--- config.mk ---
export PLATFORM = ihp-sg13g2
export DESIGN_NAME = pic_file_access_ctrl
export DESIGN_NICKNAME = d
export VERILOG_FILES = /design/src/rtl/pic_file_access_ctrl.sv
export SDC_FILE = /design/constraint.sdc
export NUM_CORES = 1
export LEC_CHECK = 0
export ABC_AREA = 0
export BUFFER_PORTS_ARGS = -buffer_cell sg13g2_buf_4
export CAP_MARGIN = 10
export CORE_UTILIZATION = 25
export CTS_CLUSTER_SIZE = 5
export DETAILED_ROUTE_END_ITERATION = 16
export GPL_ROUTABILITY_DRIVEN = 0
export PLACE_DENSITY = 0.42
export SLEW_MARGIN = 20
export SYNTH_ARGS = -nofsm -noshare
export SYNTH_HDL_FRONTEND = slang
export SYNTH_SLANG_ARGS = --single-unit
--- constraint.sdc ---
create_clock -name clk -period 1.8 [get_ports clk]
set_input_delay 0.09 -clock clk [delete_from_list [all_inputs] [get_ports clk]]
set_output_delay 0.09 -clock clk [all_outputs]
set_load 0.05 [all_outputs]
--- src/rtl/pic_file_access_ctrl.sv ---
// pic_file_access_ctrl
// Register-file initiator for a PIC16C57-style core. It runs one byte- or
// bit-oriented file instruction at a time through a fixed read-modify-write
// sequence: IDLE, ADDR, READ, EXEC, WRITE, FLAGS, optional WAIT, DONE.
// It computes the ALU result and the C/DC/Z flags, and it holds W.
// Optional feature macro: PIC_FILE_SKIP_EN. When it is defined,
// BTFSC/BTFSS/INCFSZ/DECFSZ are implemented and drive `skip`. When it is
// undefined, those four opcodes behave as NOP and `skip` stays low.
module pic_file_access_ctrl #(
    parameter int SKIP_LAT = 0
) (
    input  logic       clk,
    input  logic       rst,
    input  logic       reqValid,
    output logic       reqReady,
    input  logic [4:0] reqOp,
    input  logic [4:0] reqFile,
    input  logic       reqDest,
    input  logic [2:0] reqBit,
    output logic       ack,
    output logic       skip,
    output logic [7:0] wOut,
    output logic [4:0] rfAddress,
    output logic       rfWrite,
    output logic [7:0] rfDataOut,
    output logic       rfStatusEn,
    output logic [7:0] rfStatusOut,
    input  logic [7:0] rfDataIn,
    input  logic [7:0] rfStatusIn
);

    localparam logic [2:0] ST_IDLE  = 3'd0;
    localparam logic [2:0] ST_ADDR  = 3'd1;
    localparam logic [2:0] ST_READ  = 3'd2;
    localparam logic [2:0] ST_EXEC  = 3'd3;
    localparam logic [2:0] ST_WRITE = 3'd4;
    localparam logic [2:0] ST_FLAGS = 3'd5;
    localparam logic [2:0] ST_WAIT  = 3'd6;
    localparam logic [2:0] ST_DONE  = 3'd7;

    localparam logic [4:0] OP_MOVWF  = 5'h01;
    localparam logic [4:0] OP_CLRF   = 5'h02;
    localparam logic [4:0] OP_CLRW   = 5'h03;
    localparam logic [4:0] OP_MOVF   = 5'h04;
    localparam logic [4:0] OP_INCF   = 5'h05;
    localparam logic [4:0] OP_DECF   = 5'h06;
    localparam logic [4:0] OP_ADDWF  = 5'h07;
    localparam logic [4:0] OP_SUBWF  = 5'h08;
    localparam logic [4:0] OP_ANDWF  = 5'h09;
    localparam logic [4:0] OP_IORWF  = 5'h0A;
    localparam logic [4:0] OP_XORWF  = 5'h0B;
    localparam logic [4:0] OP_COMF   = 5'h0C;
    localparam logic [4:0] OP_SWAPF  = 5'h0D;
    localparam logic [4:0] OP_RLF    = 5'h0E;
    localparam logic [4:0] OP_RRF    = 5'h0F;
    localparam logic [4:0] OP_BCF    = 5'h10;
    localparam logic [4:0] OP_BSF    = 5'h11;
`ifdef PIC_FILE_SKIP_EN
    localparam logic [4:0] OP_BTFSC  = 5'h12;
    localparam logic [4:0] OP_BTFSS  = 5'h13;
    localparam logic [4:0] OP_INCFSZ = 5'h14;
    localparam logic [4:0] OP_DECFSZ = 5'h15;
`endif

    // Flag mask / flag vector layout matches STATUS[2:0]: {Z, DC, C}.
    localparam logic [2:0] FL_C   = 3'b001;
    localparam logic [2:0] FL_Z   = 3'b100;
    localparam logic [2:0] FL_CDZ = 3'b111;

    localparam logic [1:0] LAT_M1 = (SKIP_LAT > 0) ? 2'(SKIP_LAT - 1) : 2'd0;

    logic [2:0] state;
    logic [1:0] wait_cnt;
    logic [4:0] op_reg;
    logic       dest_reg;
    logic [2:0] bit_reg;
    logic [7:0] res_reg;
    logic [2:0] flag_reg;
    logic [2:0] mask_reg;
    logic       wr_w_reg;
    logic       skip_reg;

    logic [8:0] sum9;
    logic [8:0] dif9;
    logic [4:0] nib_sum;
    logic [7:0] bit_mask;
    logic [7:0] alu_res;
    logic       alu_c;
    logic       alu_dc;
    logic       alu_z;
    logic [2:0] alu_mask;
    logic       alu_wr_f;
    logic       alu_wr_w;
    logic       alu_skip;
    logic       use_dest;

    // Replace the affected C/DC/Z bits of STATUS and keep the remaining bits.
    function automatic logic [7:0] merge_status(input logic [7:0] st,
                                                input logic [2:0] mask,
                                                input logic [2:0] flags);
        merge_status = {st[7:3], (st[2:0] & ~mask) | (flags & mask)};
    endfunction

    assign reqReady    = (state == ST_IDLE) && !rst;
    assign sum9        = {1'b0, rfDataIn} + {1'b0, wOut};
    assign dif9        = {1'b0, rfDataIn} - {1'b0, wOut};
    assign nib_sum     = {1'b0, rfDataIn[3:0]} + {1'b0, wOut[3:0]};
    assign bit_mask    = 8'h01 << bit_reg;
    assign alu_z       = (alu_res == 8'h00);
    // STATUS is sampled during FLAGS, so a WRITE to STATUS is already visible here.
    assign rfStatusOut = (state == ST_FLAGS) ? merge_status(rfStatusIn, mask_reg, flag_reg) : 8'h00;

    // EXEC-stage ALU: the result, the flags, the destination and the skip condition.
    always_comb begin
        alu_res  = 8'h00;
        alu_c    = 1'b0;
        alu_dc   = 1'b0;
        alu_mask = 3'b000;
        alu_wr_f = 1'b0;
        alu_wr_w = 1'b0;
        alu_skip = 1'b0;
        use_dest = 1'b0;
        case (op_reg)
            OP_MOVWF: begin alu_res = wOut; alu_wr_f = 1'b1; end
            OP_CLRF:  begin alu_wr_f = 1'b1; alu_mask = FL_Z; end
            OP_CLRW:  begin alu_wr_w = 1'b1; alu_mask = FL_Z; end
            OP_MOVF:  begin alu_res = rfDataIn; use_dest = 1'b1; alu_mask = FL_Z; end
            OP_INCF:  begin alu_res = rfDataIn + 8'd1; use_dest = 1'b1; alu_mask = FL_Z; end
            OP_DECF:  begin alu_res = rfDataIn - 8'd1; use_dest = 1'b1; alu_mask = FL_Z; end
            OP_ADDWF: begin
                alu_res  = sum9[7:0];
                alu_c    = sum9[8];
                alu_dc   = nib_sum[4];
                use_dest = 1'b1;
                alu_mask = FL_CDZ;
            end
            OP_SUBWF: begin
                // C and DC are active-low borrows.
                alu_res  = dif9[7:0];
                alu_c    = ~dif9[8];
                alu_dc   = (rfDataIn[3:0] >= wOut[3:0]);
                use_dest = 1'b1;
                alu_mask = FL_CDZ;
            end
            OP_ANDWF: begin alu_res = rfDataIn & wOut; use_dest = 1'b1; alu_mask = FL_Z; end
            OP_IORWF: begin alu_res = rfDataIn | wOut; use_dest = 1'b1; alu_mask = FL_Z; end
            OP_XORWF: begin alu_res = rfDataIn ^ wOut; use_dest = 1'b1; alu_mask = FL_Z; end
            OP_COMF:  begin alu_res = ~rfDataIn; use_dest = 1'b1; alu_mask = FL_Z; end
            OP_SWAPF: begin alu_res = {rfDataIn[3:0], rfDataIn[7:4]}; use_dest = 1'b1; end
            OP_RLF: begin
                alu_res  = {rfDataIn[6:0], rfStatusIn[0]};
                alu_c    = rfDataIn[7];
                use_dest = 1'b1;
                alu_mask = FL_C;
            end
            OP_RRF: begin
                alu_res  = {rfStatusIn[0], rfDataIn[7:1]};
                alu_c    = rfDataIn[0];
                use_dest = 1'b1;
                alu_mask = FL_C;
            end
            OP_BCF: begin alu_res = rfDataIn & ~bit_mask; alu_wr_f = 1'b1; end
            OP_BSF: begin alu_res = rfDataIn | bit_mask; alu_wr_f = 1'b1; end
`ifdef PIC_FILE_SKIP_EN
            OP_BTFSC:  alu_skip = ~rfDataIn[bit_reg];
            OP_BTFSS:  alu_skip = rfDataIn[bit_reg];
            OP_INCFSZ: begin alu_res = rfDataIn + 8'd1; use_dest = 1'b1; alu_skip = (rfDataIn == 8'hFF); end
            OP_DECFSZ: begin alu_res = rfDataIn - 8'd1; use_dest = 1'b1; alu_skip = (rfDataIn == 8'h01); end
`endif
            default: ;
        endcase
        if (use_dest) begin
            alu_wr_f = dest_reg;
            alu_wr_w = ~dest_reg;
        end
    end

    // Sequencer and registered outputs. A reset clears them and aborts any instruction in flight.
    always_ff @(posedge clk) begin
        if (rst) begin
            state      <= ST_IDLE;
            wait_cnt   <= 2'd0;
            ack        <= 1'b0;
            skip       <= 1'b0;
            rfWrite    <= 1'b0;
            rfStatusEn <= 1'b0;
            rfAddress  <= 5'd0;
            rfDataOut  <= 8'h00;
            wOut       <= 8'h00;
        end else begin
            ack  <= 1'b0;
            skip <= 1'b0;
            case (state)
                ST_IDLE: begin
                    if (reqValid) begin
                        rfAddress <= reqFile;
                        state     <= ST_ADDR;
                    end
                end
                ST_ADDR: state <= ST_READ;
                ST_READ: state <= ST_EXEC;
                ST_EXEC: begin
                    rfWrite   <= alu_wr_f;
                    rfDataOut <= alu_res;
                    state     <= ST_WRITE;
                end
                ST_WRITE: begin
                    // write and StatusEn must fall in separate cycles, so StatusEn follows in FLAGS.
                    rfWrite    <= 1'b0;
                    rfStatusEn <= |mask_reg;
                    if (wr_w_reg) begin
                        wOut <= res_reg;
                    end
                    state <= ST_FLAGS;
                end
                ST_FLAGS: begin
                    rfStatusEn <= 1'b0;
                    wait_cnt   <= LAT_M1;
                    if (SKIP_LAT == 0) begin
                        ack   <= 1'b1;
                        skip  <= skip_reg;
                        state <= ST_DONE;
                    end else begin
                        state <= ST_WAIT;
                    end
                end
                ST_WAIT: begin
                    if (wait_cnt == 2'd0) begin
                        ack   <= 1'b1;
                        skip  <= skip_reg;
                        state <= ST_DONE;
                    end else begin
                        wait_cnt <= wait_cnt - 2'd1;
                    end
                end
                ST_DONE: state <= ST_IDLE;
                default: state <= ST_IDLE;
            endcase
        end
    end

    // Instruction fields and EXEC results. These are datapath registers and are not reset.
    always_ff @(posedge clk) begin
        if (reqReady && reqValid) begin
            op_reg   <= reqOp;
            dest_reg <= reqDest;
            bit_reg  <= reqBit;
        end
        if (state == ST_EXEC) begin
            res_reg  <= alu_res;
            flag_reg <= {alu_z, alu_dc, alu_c};
            mask_reg <= alu_mask;
            wr_w_reg <= alu_wr_w;
            skip_reg <= alu_skip;
        end
    end

endmodule

# --- Yosys cells after proc, flatten, opt, wreduce, memory -nomap -nowiden ---
# Index checks and enable logic that the tools add are counted.
op_classes:
  addsub: 6
  magnitude_cmp: 1
  mux: 19
  bitwise_logic: 13
  shift: 1
  n_reduce_logical: 19
  eq_ne: 27
ops:
  columns: ["op", "count"]
  rows:
  - ["$pmux 8 s15", 1]
  - ["$eq 5x4->1 const B", 8]
  - ["$pmux 3 s8", 1]
  - ["$eq 5x3->1 const B", 4]
  - ["$and 8x8->8", 2]
  - ["$not 8->8", 2]
  - ["$or 8x8->8", 2]
  - ["$eq 3x3->1 const B", 4]
  - ["$reduce_or 12->1", 1]
  - ["$eq 5x2->1 const B", 2]
  - ["$eq 5x5->1 const B", 2]
  - ["$add 8x8->9", 1]
  - ["$pmux 3 s3", 1]
  - ["$reduce_or 9->1", 1]
  - ["$sub 8x8->9", 1]
  - ["$add 8x1->8 const B", 1]
  - ["$logic_not 8->1", 1]
  - ["$mux 8", 1]
  - ["$pmux 1 s2", 4]
  - ["$reduce_and 2->1", 4]
  - ["$shl 1x3->8 const A", 1]
  - ["$sub 8x1->8 const B", 1]
  - ["$xor 8x8->8", 1]
  - ["$and 3x3->3", 2]
  - ["23 further kinds", 37]
totals:
  wordCells: 101
  ff_bits: 53
  input_bits: 33
  output_inout_bits: 34

# --- Depth between registers and ports, before layout ---
# Gate-level depths: netlist of the first run.
logic_depth:
  ltp_word: 5
  ltp_mapped: 12
  ltp_nobuf: 9

# --- Worst setup path before layout of the first run ---
# No wires, ideal clock.
synth_timing:
  path_kind: "register -> register"
  start: "register wOut[1]"
  end: "register flag_reg[2]"
  arrival_time_ps: 1663
  path_slack_ps: 20
  required_time_ps: 1683
  setup_ps: 117
  path_buffers: 1
  stages_incl_launch_ff: 11
  period_less_slack_ps: 1780
  cell_sequence: "dfrbpq_1 > buf_16 > a22oi_1 > o21ai_1 > nand2b_1 > xnor2_1 > a221oi_1 > and4_1 > nand4_1 > nor4_1 > a21o_1"
synth_via:
  elab_chain_len: 3
  elab_cells_between_ends: 7
  cone_classes: "2 x add/sub; 1 x mux; 3 x bitwise; 1 x reduce/logical"
synth_rtl:
  columns: ["element", "line_no", "source"]
  rows:
  - ["from (decl)", "22", "output logic [7:0] wOut,"]
  - ["from (signal assigned)", "212", "wOut <= res_reg;"]
  - ["$sub 8x8->9, or another cell as far along", "106", "assign dif9 = {1'b0, rfDataIn} - {1'b0, wOut};"]
  - ["$pmux 8 s15 (*)", "123", "case (op_reg)"]
  - ["$logic_not 8->1 (*)", "109", "assign alu_z = (alu_res == 8'h00);"]
  - ["to (signal assigned)", "251", "flag_reg <= {alu_z, alu_dc, alu_c};"]
  - ["to (decl)", "78", "logic [2:0] flag_reg;"]
# Mark *: on every way between the ends. The rest lies on a longest branch, timed or not.
# A chain may end at the register's enable or synchronous reset.

# --- Worst setup path after layout of the first run ---
layout_timing:
  start: "register op_reg[1]"
  end: "register flag_reg[2]"
layout_via:
  elab_chain_len: 3
  elab_cells_between_ends: 17
  cone_classes: "15 x eq/ne; 1 x mux; 1 x reduce/logical"
layout_rtl:
  columns: ["element", "line_no", "source"]
  rows:
  - ["from (decl)", "74", "logic [4:0] op_reg;"]
  - ["from (signal assigned)", "245", "op_reg <= reqOp;"]
  - ["$eq 5x5->1, or another cell as far along", "123", null]
  - ["$pmux 8 s15 (*)", "123", null]
  - ["$logic_not 8->1 (*)", "109", null]
# Marks and branches as above.

==> metrics, run 1 <==
Clock power frac 17.6%; vias in the first global route 5000; Req. time, crit path 1870 ps; wirelength, routed 22740 um; yosys warns 1; die height 213.8 um; Area growth syn-to-layout 28.09%; Setup crit start op_reg[1]$_DFFE_PP_; Post-synth top cells 58 x nand2_1, 55 x a21oi_1, 55 x nor2_1, 53 x dfrbpq_1, 44 x o21ai_1; Worst setup EP type register; share of the synthesized area in the top cell type 32.50%; buffer depth of the longest clock path 2; area of the die 45690 um2; CTS sink cnt 53; fin. max-slew vios 0; Final Instance Count excl. Fillers 821; Fmax achieved 0.5655 GHz; sw power 1.090 mW; clock-pin transition on the worst setup and hold timing paths 30 ps; CP Launch Type register; Port Buffers 65; DRT antenna net count 0; Num CTS Buffers 9; via-per-instance ratio 5.952; global route overflow 0; Max Clock Skew 3.878 ps; I/O pins 67; post-synth top area cell dfrbpq_1; Initial DRT Pass Iterations 4; core outline area 30960 um2; Tot Pwr 3.857 mW; worst skew pair latency 180 ps; initial drt markers 329; Antenna Cells 0; syn avg cell area 13.18 um2; Internal Power 2.766 mW; chip width 213.8 um; critical-path maximum fanout 8; final setup violation count 0; most common cell in the netlist nand2_1; max-fanout violation count 0; Final #Nets 853; post-synthesis register bit count 53; fin area 10230 um2; Max rail drop VDD 9171 uV; Remaining DRCs 0; WL/cell 27.70 um; worst flop-to-flop path startpoint op_reg[1]$_DFFE_PP_; Tot GR Track Use 6.781%; Comb pwr share 31.3%; Area after DPL 9716 um2; detailed placement HPWL 19090 um; worst-margin pin slew 341.6 ps; share of power burned in registers 51.2%; H-Tree Depth 3; final period utilization 98.25%; post-route minimum period 1768 ps; RSZ-0062 raised after global routing true; Worst EP arrival 1840 ps; WS Path Type register to register; register area share after synthesis 32.50%; max cap viols 0; initial antenna violation count 0; Net Sw Frac 28.26%; synth top area cells dfrbpq_1 33%, a21oi_1 6.2%, mux2_1 5.7%; hold crit path type input port to register; slew margin rel. 86.37%; Synth cell types 34; CTS root buf buf_8; post-layout util 33.05%; Final TNS setup 0 ps; share of cells above drive strength 1 15.83%; min-delay src rst; Rows 46; tap cell count 0; vias post-DR 4887; Power Density 376.9 nW/um2; Synth Instances 606; CTS tree done; Initial Util 25.80%; largest net degree at the start of global routing 9; Final Hold Vio Count 0; placed insts 793; mapped cell area 7989 um2; status finished, final reports clean; commonest register cell after synthesis dfrbpq_1; first-pass GRT wire length 34890 um; Static Leak 1330 nW
cell type report:
type | count | area (um2)
repair buffers | 204 | 2058
multi-input cells | 470 | 4795
fillers | 2147 | 20730
flip-flops and latches | 53 | 2605
clock inverters | 3 | 16.33
tie cells | 54 | 391.9
clock buffers | 9 | 212.3
inverters | 28 | 154.2
layer usage:
layer / wire length (um) / global-route usage [%]
Metal2: 11410 / 15.90
Metal4: 801 / 0.1546
Metal5: 9 / 0
Metal3: 10520 / 11.48
layout by cell type (no fill, tap or decap), types with 18 or more instances in the layout:
master	instances
a22oi_1	27
dfrbpq_1	48
o21ai_1	44
nor2_1	49
and2_1	30
buf_1	113
a21oi_1	53
nand2b_1	18
nand2_1	58
nand3_1	20
mux2_1	25
buf_4	73
inv_1	30
tiehi	53
metrics by stage:
stage | hold WS [ps] | setup slack (ps)
floorplan | 221.3 | 19.96
global placement | 259.1 | -212.2
detailed placement | 258.0 | -212.0
CTS | 48.09 | -36.40
global route | 47.27 | -62.58
finish | 63.49 | 31.53
power by group through the flow:
stage               sequential [mW]  combinational, mW  clock (mW)
finish                         1.97               1.21       0.677
global route                   1.99               1.33       0.760
CTS                            1.97               1.14       0.712
detailed placement             1.99               1.12           0
global placement               1.98               1.12           0
floorplan                      1.96              0.755           0
logic make-up (layout without fill, tap and decap cells):
group | Yosys count | count (layout) | share of synthesized area [%]
XOR/XNOR | 13 | 13 | 2.362
AO/OA/AOI/OAI | 152 | 152 | 19.43
other | 2 | 54 | 0.1817
flip-flops | 53 | 53 | 32.50
buffers and inverters | 81 | 244 | 8.836
multiplexers | 25 | 25 | 5.679
AND/OR/NAND/NOR | 280 | 280 | 31.01
worst max-delay path: stages, from the launching register on:
cell	delay (ps)
dfrbpq_2	200
buf_4	100
buf_2	90
nand3_1	100
nor2_2	90
a22oi_1	110
nand4_1	160
a221oi_1	130
and4_1	190
nand4_1	190
nor4_2	160
a21o_1	130
worst paths after layout:
check	end	slack (ps)	cells after the start
worst max-delay path	flag_reg[2]$_DFFE_PP_	30	11
worst min-delay path	state[2]$_SDFFE_PP0P_	60	2
worst max register to register	flag_reg[2]$_DFFE_PP_	30	11
worst min register to register	res_reg[7]$_DFFE_PP_	290	2
repair_timing:
| action | in CTS | in global routing |
|---|---|---|
| gates resized for setup | 9 | 29 |
| pin swaps | 3 | 21 |
| hold buffers | 0 | 0 |
| setup buffers | 2 | 14 |
| setup endpoints to repair | 7 | 14 |
No activity file was read; power rests on OpenSTA's default activity.
==> inputs of run 2 (changes only) <==
--- a/config.mk
+++ b/config.mk
@@ -6,13 +6,14 @@
 export NUM_CORES = 1
 export LEC_CHECK = 0
 export ABC_AREA = 0
+export ABC_CLOCK_PERIOD_IN_PS = 1600
 export BUFFER_PORTS_ARGS = -buffer_cell sg13g2_buf_4
 export CAP_MARGIN = 10
 export CORE_UTILIZATION = 25
 export CTS_CLUSTER_SIZE = 5
 export DETAILED_ROUTE_END_ITERATION = 16
 export GPL_ROUTABILITY_DRIVEN = 0
-export PLACE_DENSITY = 0.42
+export PLACE_DENSITY = 0.43
 export SLEW_MARGIN = 20
 export SYNTH_ARGS = -nofsm -noshare
 export SYNTH_HDL_FRONTEND = slang
==> constraint.sdc (replaced) <==
create_clock -name clk -period 1.6 [get_ports clk]
set_input_delay 0.08 -clock clk [delete_from_list [all_inputs] [get_ports clk]]
set_output_delay 0.08 -clock clk [all_outputs]
set_load 0.05 [all_outputs]
==> run 2 against run 1 <==
Effect of this change: the run now ends with negative setup slack unresolved; non-clock buffer count rose by 60; fmax rose by 2.0%; register-to-register slack got worse by 170 ps; first-iteration DRC count fell by 17%; routed wire length rose by 1.9%; final area rose by 6.2%; core utilization rose by 2.1 points; clock power rose by 18%; power rose by 17%; die area did not move; sequential share of layout area fell by 1.4 points; setup slack got worse by 170 ps; largest cell class unchanged; largest power group unchanged.
==> metrics, run 2 (synthesis gave the netlist of run 1 again) <==
Num CTS Buffers 9 (unchanged); Antenna Cells 0 (unchanged); clock-pin transition on the worst setup and hold timing paths 30 ps (about the same); core outline area 30960 um2 (unchanged); H-Tree Depth 3 (unchanged); max-fanout violation count 0 (unchanged); Static Leak 1297 nW (-2.5%); largest net degree at the start of global routing 9 (unchanged); CTS root buf buf_8; die height 213.8 um (unchanged); via-per-instance ratio 5.671 (-4.7%); Worst EP arrival 1790 ps (-50 ps); Final Hold Vio Count 0 (unchanged); initial drt markers 273 (-17%); Worst setup EP type register; Initial Util 25.80% (unchanged); I/O pins 67 (unchanged); commonest non-fill, non-tap cell in the layout buf_1; Port Buffers 65 (unchanged); wirelength, routed 23170 um (+1.9%); status finished with violations; detailed placement HPWL 19340 um (+1.3%); Tot GR Track Use 6.932% (+0.15 points); final setup violation count 7 (+7); worst-margin pin slew 377.6 ps (+35.97 ps); Req. time, crit path 1660 ps (-210 ps); area of the die 45690 um2 (unchanged); vias post-DR 5019 (+2.7%); first-pass GRT wire length 36100 um (+3.5%); vias in the first global route 5325 (+6.5%); Reg2Reg Setup Slack -130 ps (-170 ps); initial antenna violation count 0 (unchanged); WL/cell 26.18 um (-5.5%); Fmax achieved 0.5766 GHz (+2.0%); CTS sink cnt 53 (unchanged); final period utilization 108.4% (+10 points); failing checks negative setup slack; post-cts hold buffer count 0 (unchanged); chip width 213.8 um (unchanged); Tot Pwr 4.528 mW (+17%); Rows 46 (unchanged); global route overflow 0 (unchanged); Power Density 416.5 nW/um2 (+11%); placed insts 843 (+6.3%); Final #Nets 913 (+7.0%); CTS tree done; Area growth syn-to-layout 36.09%; most frequent cells in the layout 150 x buf_1, 72 x buf_4, 58 x nand2_1; CP Launch Type register; hold crit path type input port to register; max cap viols 0 (unchanged); Initial DRT Pass Iterations 5 (+1); critical-path maximum fanout 8 (unchanged); RSZ-0062 raised after global routing true; share of cells above drive strength 1 18.87% (+3.0 points); slew margin rel. 84.94% (-1.4 points); Final TNS setup -624.4 ps (-624.4 ps); Max Clock Skew 4.908 ps (+1.030 ps); WS Path Type register to register; Final Instance Count excl. Fillers 885 (+7.8%); Remaining DRCs 0 (unchanged); worst skew pair latency 180 ps (about the same); buffer depth of the longest clock path 2 (unchanged); fin. max-slew vios 0 (unchanged); post-route minimum period 1734 ps (-34.18 ps); tap cell count 0 (unchanged); Max rail drop VDD 9839 uV (+7.3%); DRT antenna net count 0 (unchanged); final worst slack -134.3 ps (-165.8 ps)
## run 2: what timing repair did
item	CTS	global route
gates resized for setup	23	29
pin swaps	21	24
setup buffers	19	8
endpoints found under the setup margin	14	18
## run 2: power by group
group          switching [mW]  internal (mW)
logic                   0.801          0.711
clock network           0.347          0.448
registers               0.116           2.10
## run 2: worst max-delay path, stage by stage (launching register included)
cell and delay, ps:
dfrbpq_2 220, buf_2 90, or3_1 90, buf_2 90, nor3_2 50, buf_2 100
a21oi_2 140, a22oi_1 130, nor4_2 240, buf_1 130, buf_1 70, buf_1 70
buf_2 70, and2_1 100, a21oi_1 30
## run 2: metal layers
layer	vias up	track usage, %	wire [um]
Metal1	2650	-	-
Metal2	2245	16.06	11510
Metal5	-	0	0
Metal3	124	11.67	10690
Metal4	0	0.4350	977
## run 2: final cells by class
cell class	count	area, um2
inverters	28	152.4
fillers	2126	20090
clock inverters	3	16.33
repair buffers	264	2638
clock buffers	13	241.3
tie cells	54	391.9
multi-input cells	470	4821
flip-flops and latches	53	2611
## run 2: per-stage QoR
stage	cell area [um2]	hold slack, ps	util, %	worst slack [ps]
2_1_floorplan	8372	211.3	-	-22.56
3_3_place_gp	10150	248.1	32.78	-400.5
3_5_place_dp	10150	247.6	32.78	-314.7
4_1_cts	10670	40.39	34.45	-121.1
5_1_grt	10870	39.40	35.11	-240.3
6_report	10870	56.21	35.11	-134.3
## run 2: worst paths after layout
path,from,endpoint,cells past startpoint
max,op_reg[1]$_DFFE_PP_,res_reg[2]$_DFFE_PP_,14
min reg2reg,res_reg[7]$_DFFE_PP_,res_reg[7]$_DFFE_PP_,2
min,rst,state[2]$_SDFFE_PP0P_,2
max reg2reg,op_reg[1]$_DFFE_PP_,res_reg[2]$_DFFE_PP_,14
==> inputs of run 3 (changes only) <==
--- a/config.mk
+++ b/config.mk
@@ -18,3 +18,4 @@
 export SYNTH_ARGS = -nofsm -noshare
 export SYNTH_HDL_FRONTEND = slang
 export SYNTH_SLANG_ARGS = --single-unit
+export TNS_END_PERCENT = 5
==> run 3 against run 2 <==
Effect of this change: the run still ends with negative setup slack unresolved; non-clock buffer count is 7 lower; via count shrank 1.3%; flip-flop and latch count unchanged; clock-buffer cell count unchanged.
==> metrics, run 3 (synthesis gave the netlist of run 1 again) <==
status finished with violations; failing checks negative setup slack; Final #Nets 906 (-0.77%); multi-input logic area 4788 um2 (-0.68%); Initial Util 25.80% (unchanged); WS Path Type register to register; final setup violation count 7 (unchanged); tap cell count 0 (unchanged); clock-pin transition on the worst setup and hold timing paths 30 ps (about the same); Worst setup EP type register; Min-Delay Path Depth 2 (unchanged); Antenna Cells 0 (unchanged); Comb pwr share 32.6% (-0.8 points); final period utilization 110.6% (+2.2 points); die height 213.8 um (unchanged); fin. max-slew vios 0 (unchanged); Remaining DRCs 0 (unchanged); share of power burned in registers 49.6% (+0.6 points); Clock power frac 17.8% (+0.2 points); worst skew pair latency 180 ps (about the same); Initial DRT Pass Iterations 4 (-1); Final Hold Vio Count 0 (unchanged); Area after DPL 10150 um2 (unchanged); storage element area 2609 um2 (about the same); Req. time, crit path 1660 ps (about the same); Rows 46 (unchanged); Max Clock Skew 4.909 ps (+0.0008400 ps); post-cts hold buffer count 0 (unchanged); critical-path maximum fanout 8 (unchanged); via-per-instance ratio 5.641 (-0.53%); cell mode on critical path buf_2; fin area 10710 um2 (-1.5%); hold crit path type input port to register; vias post-DR 4953 (-1.3%); WL/cell 26.21 um (+0.11%); detailed placement HPWL 19340 um (unchanged); Port Buffers 65 (unchanged); commonest non-fill, non-tap cell in the layout buf_1; Static Leak 1304 nW (+0.58%); CTS tree done; max cap viols 0 (unchanged); initial drt markers 229 (-16%); sw power 1.253 mW (-0.92%); vias in the first global route 5318 (-0.13%); worst r2r path cells 11 (-3); Max rail drop VDD 10750 uV (+9.2%); FILL cells 2132 (+0.28%); CP Launch Type register; CTS sink cnt 53 (unchanged); slew margin rel. 84.96% (about the same); CP delay by family, top simple AND/OR/NAND/NOR gates; final hold slack 56.95 ps (+0.7444 ps); RSZ-0062 raised after global routing true; most frequent cells in the layout 150 x buf_1, 71 x buf_4, 58 x nand2_1; core outline area 30960 um2 (unchanged); slowest CP cell a221oi_1; area of the die 45690 um2 (unchanged); final worst slack -169.3 ps (-35.00 ps); Final TNS setup -770.6 ps (-146.2 ps); max-fanout violation count 0 (unchanged); I/O pins 67 (unchanged); slowest stage delay, CP 300 ps (+60 ps); largest net degree at the start of global routing 9 (unchanged); Num CTS Buffers 9 (unchanged); share of cells above drive strength 1 17.20% (-1.7 points); Crit path depth 11 (-3); crit-path cells buf_2 -> or3_1 -> buf_2 -> nor3_2 -> buf_2 -> buf_1 -> or3_1 -> a221oi_1 -> nand4_1 -> nor4_1 -> a21o_1; chip width 213.8 um (unchanged); Internal Power 3.220 mW (-1.3%); DRT antenna net count 0 (unchanged); Tot Pwr 4.474 mW (-1.2%); Area growth syn-to-layout 34.07%; Worst EP arrival 1830 ps (+40 ps); Power Density 417.8 nW/um2 (+0.30%); H-Tree Depth 3 (unchanged); Net Sw Frac 28.00% (+0.078 points); post-route minimum period 1769 ps (+35.00 ps); Fmax achieved 0.5652 GHz (-2.0%); buffer depth of the longest clock path 2 (unchanged); Tot GR Track Use 6.922% (-0.011 points); WP buf/inv 4 (-3); initial antenna violation count 0 (unchanged); global route overflow 0 (unchanged); worst-margin pin slew 377.1 ps (-0.4795 ps); first-pass GRT wire length 36050 um (-0.14%); CTS root buf buf_8; wirelength, routed 23010 um (-0.68%)
## run 3: changes by cell type in the layout (fill, tap and decap cells not counted), sizes merged
cell / previous run / this run
buf: 277 / 270
## run 3: area by class of cell
class / instances / share of cell area, %
repair buffers: 257 / 23.45
flip-flops and latches: 53 / 24.36
clock buffers: 13 / 2.253
tie cells: 54 / 3.659
inverters: 28 / 1.423
multi-input cells: 470 / 44.71
clock inverters: 3 / 0.1525
## run 3: final timing paths
path,startpoint,endpoint,slack [ps]
hold reg to reg,res_reg[7]$_DFFE_PP_,res_reg[7]$_DFFE_PP_,290
setup reg to reg,op_reg[1]$_DFFE_PP_,flag_reg[2]$_DFFE_PP_,-170
hold / removal,rst,state[1]$_SDFFE_PP0P_,60
setup / recovery,op_reg[1]$_DFFE_PP_,flag_reg[2]$_DFFE_PP_,-170
## run 3: through the flow
| stage | worst slack [ps] | std cells | utilization, % |
|---|---|---|---|
| after floorplan | -22.56 | 658 | - |
| after global placement | -400.5 | 843 | 32.78 |
| after detailed placement | -314.7 | 843 | 32.78 |
| after CTS | -121.1 | 876 | 34.37 |
| after global routing | -251.0 | 878 | 34.59 |
| final | -169.3 | 878 | 34.59 |
## run 3: repair_timing
action                                  CTS  global route
resized for setup                        21            13
setup buffers                            17             2
pin swaps                                21            21
endpoints found under the setup margin   14            18
## run 3: metal layers
metal | global-route usage [%] | routed length [um]
Metal2 | 16.01 | 11470
Metal3 | 11.68 | 10630
Metal4 | 0.4350 | 919
Metal5 | 0 | 0
## run 3: power groups by stage
stage / clock network (mW) / logic, mW / registers, mW
5_1_grt: 0.877 / 1.61 / 2.24
6_report: 0.796 / 1.46 / 2.22
4_1_cts: 0.832 / 1.43 / 2.22
3_3_place_gp: 0 / 1.34 / 2.23
2_1_floorplan: 0 / 0.849 / 2.20
3_5_place_dp: 0 / 1.34 / 2.23
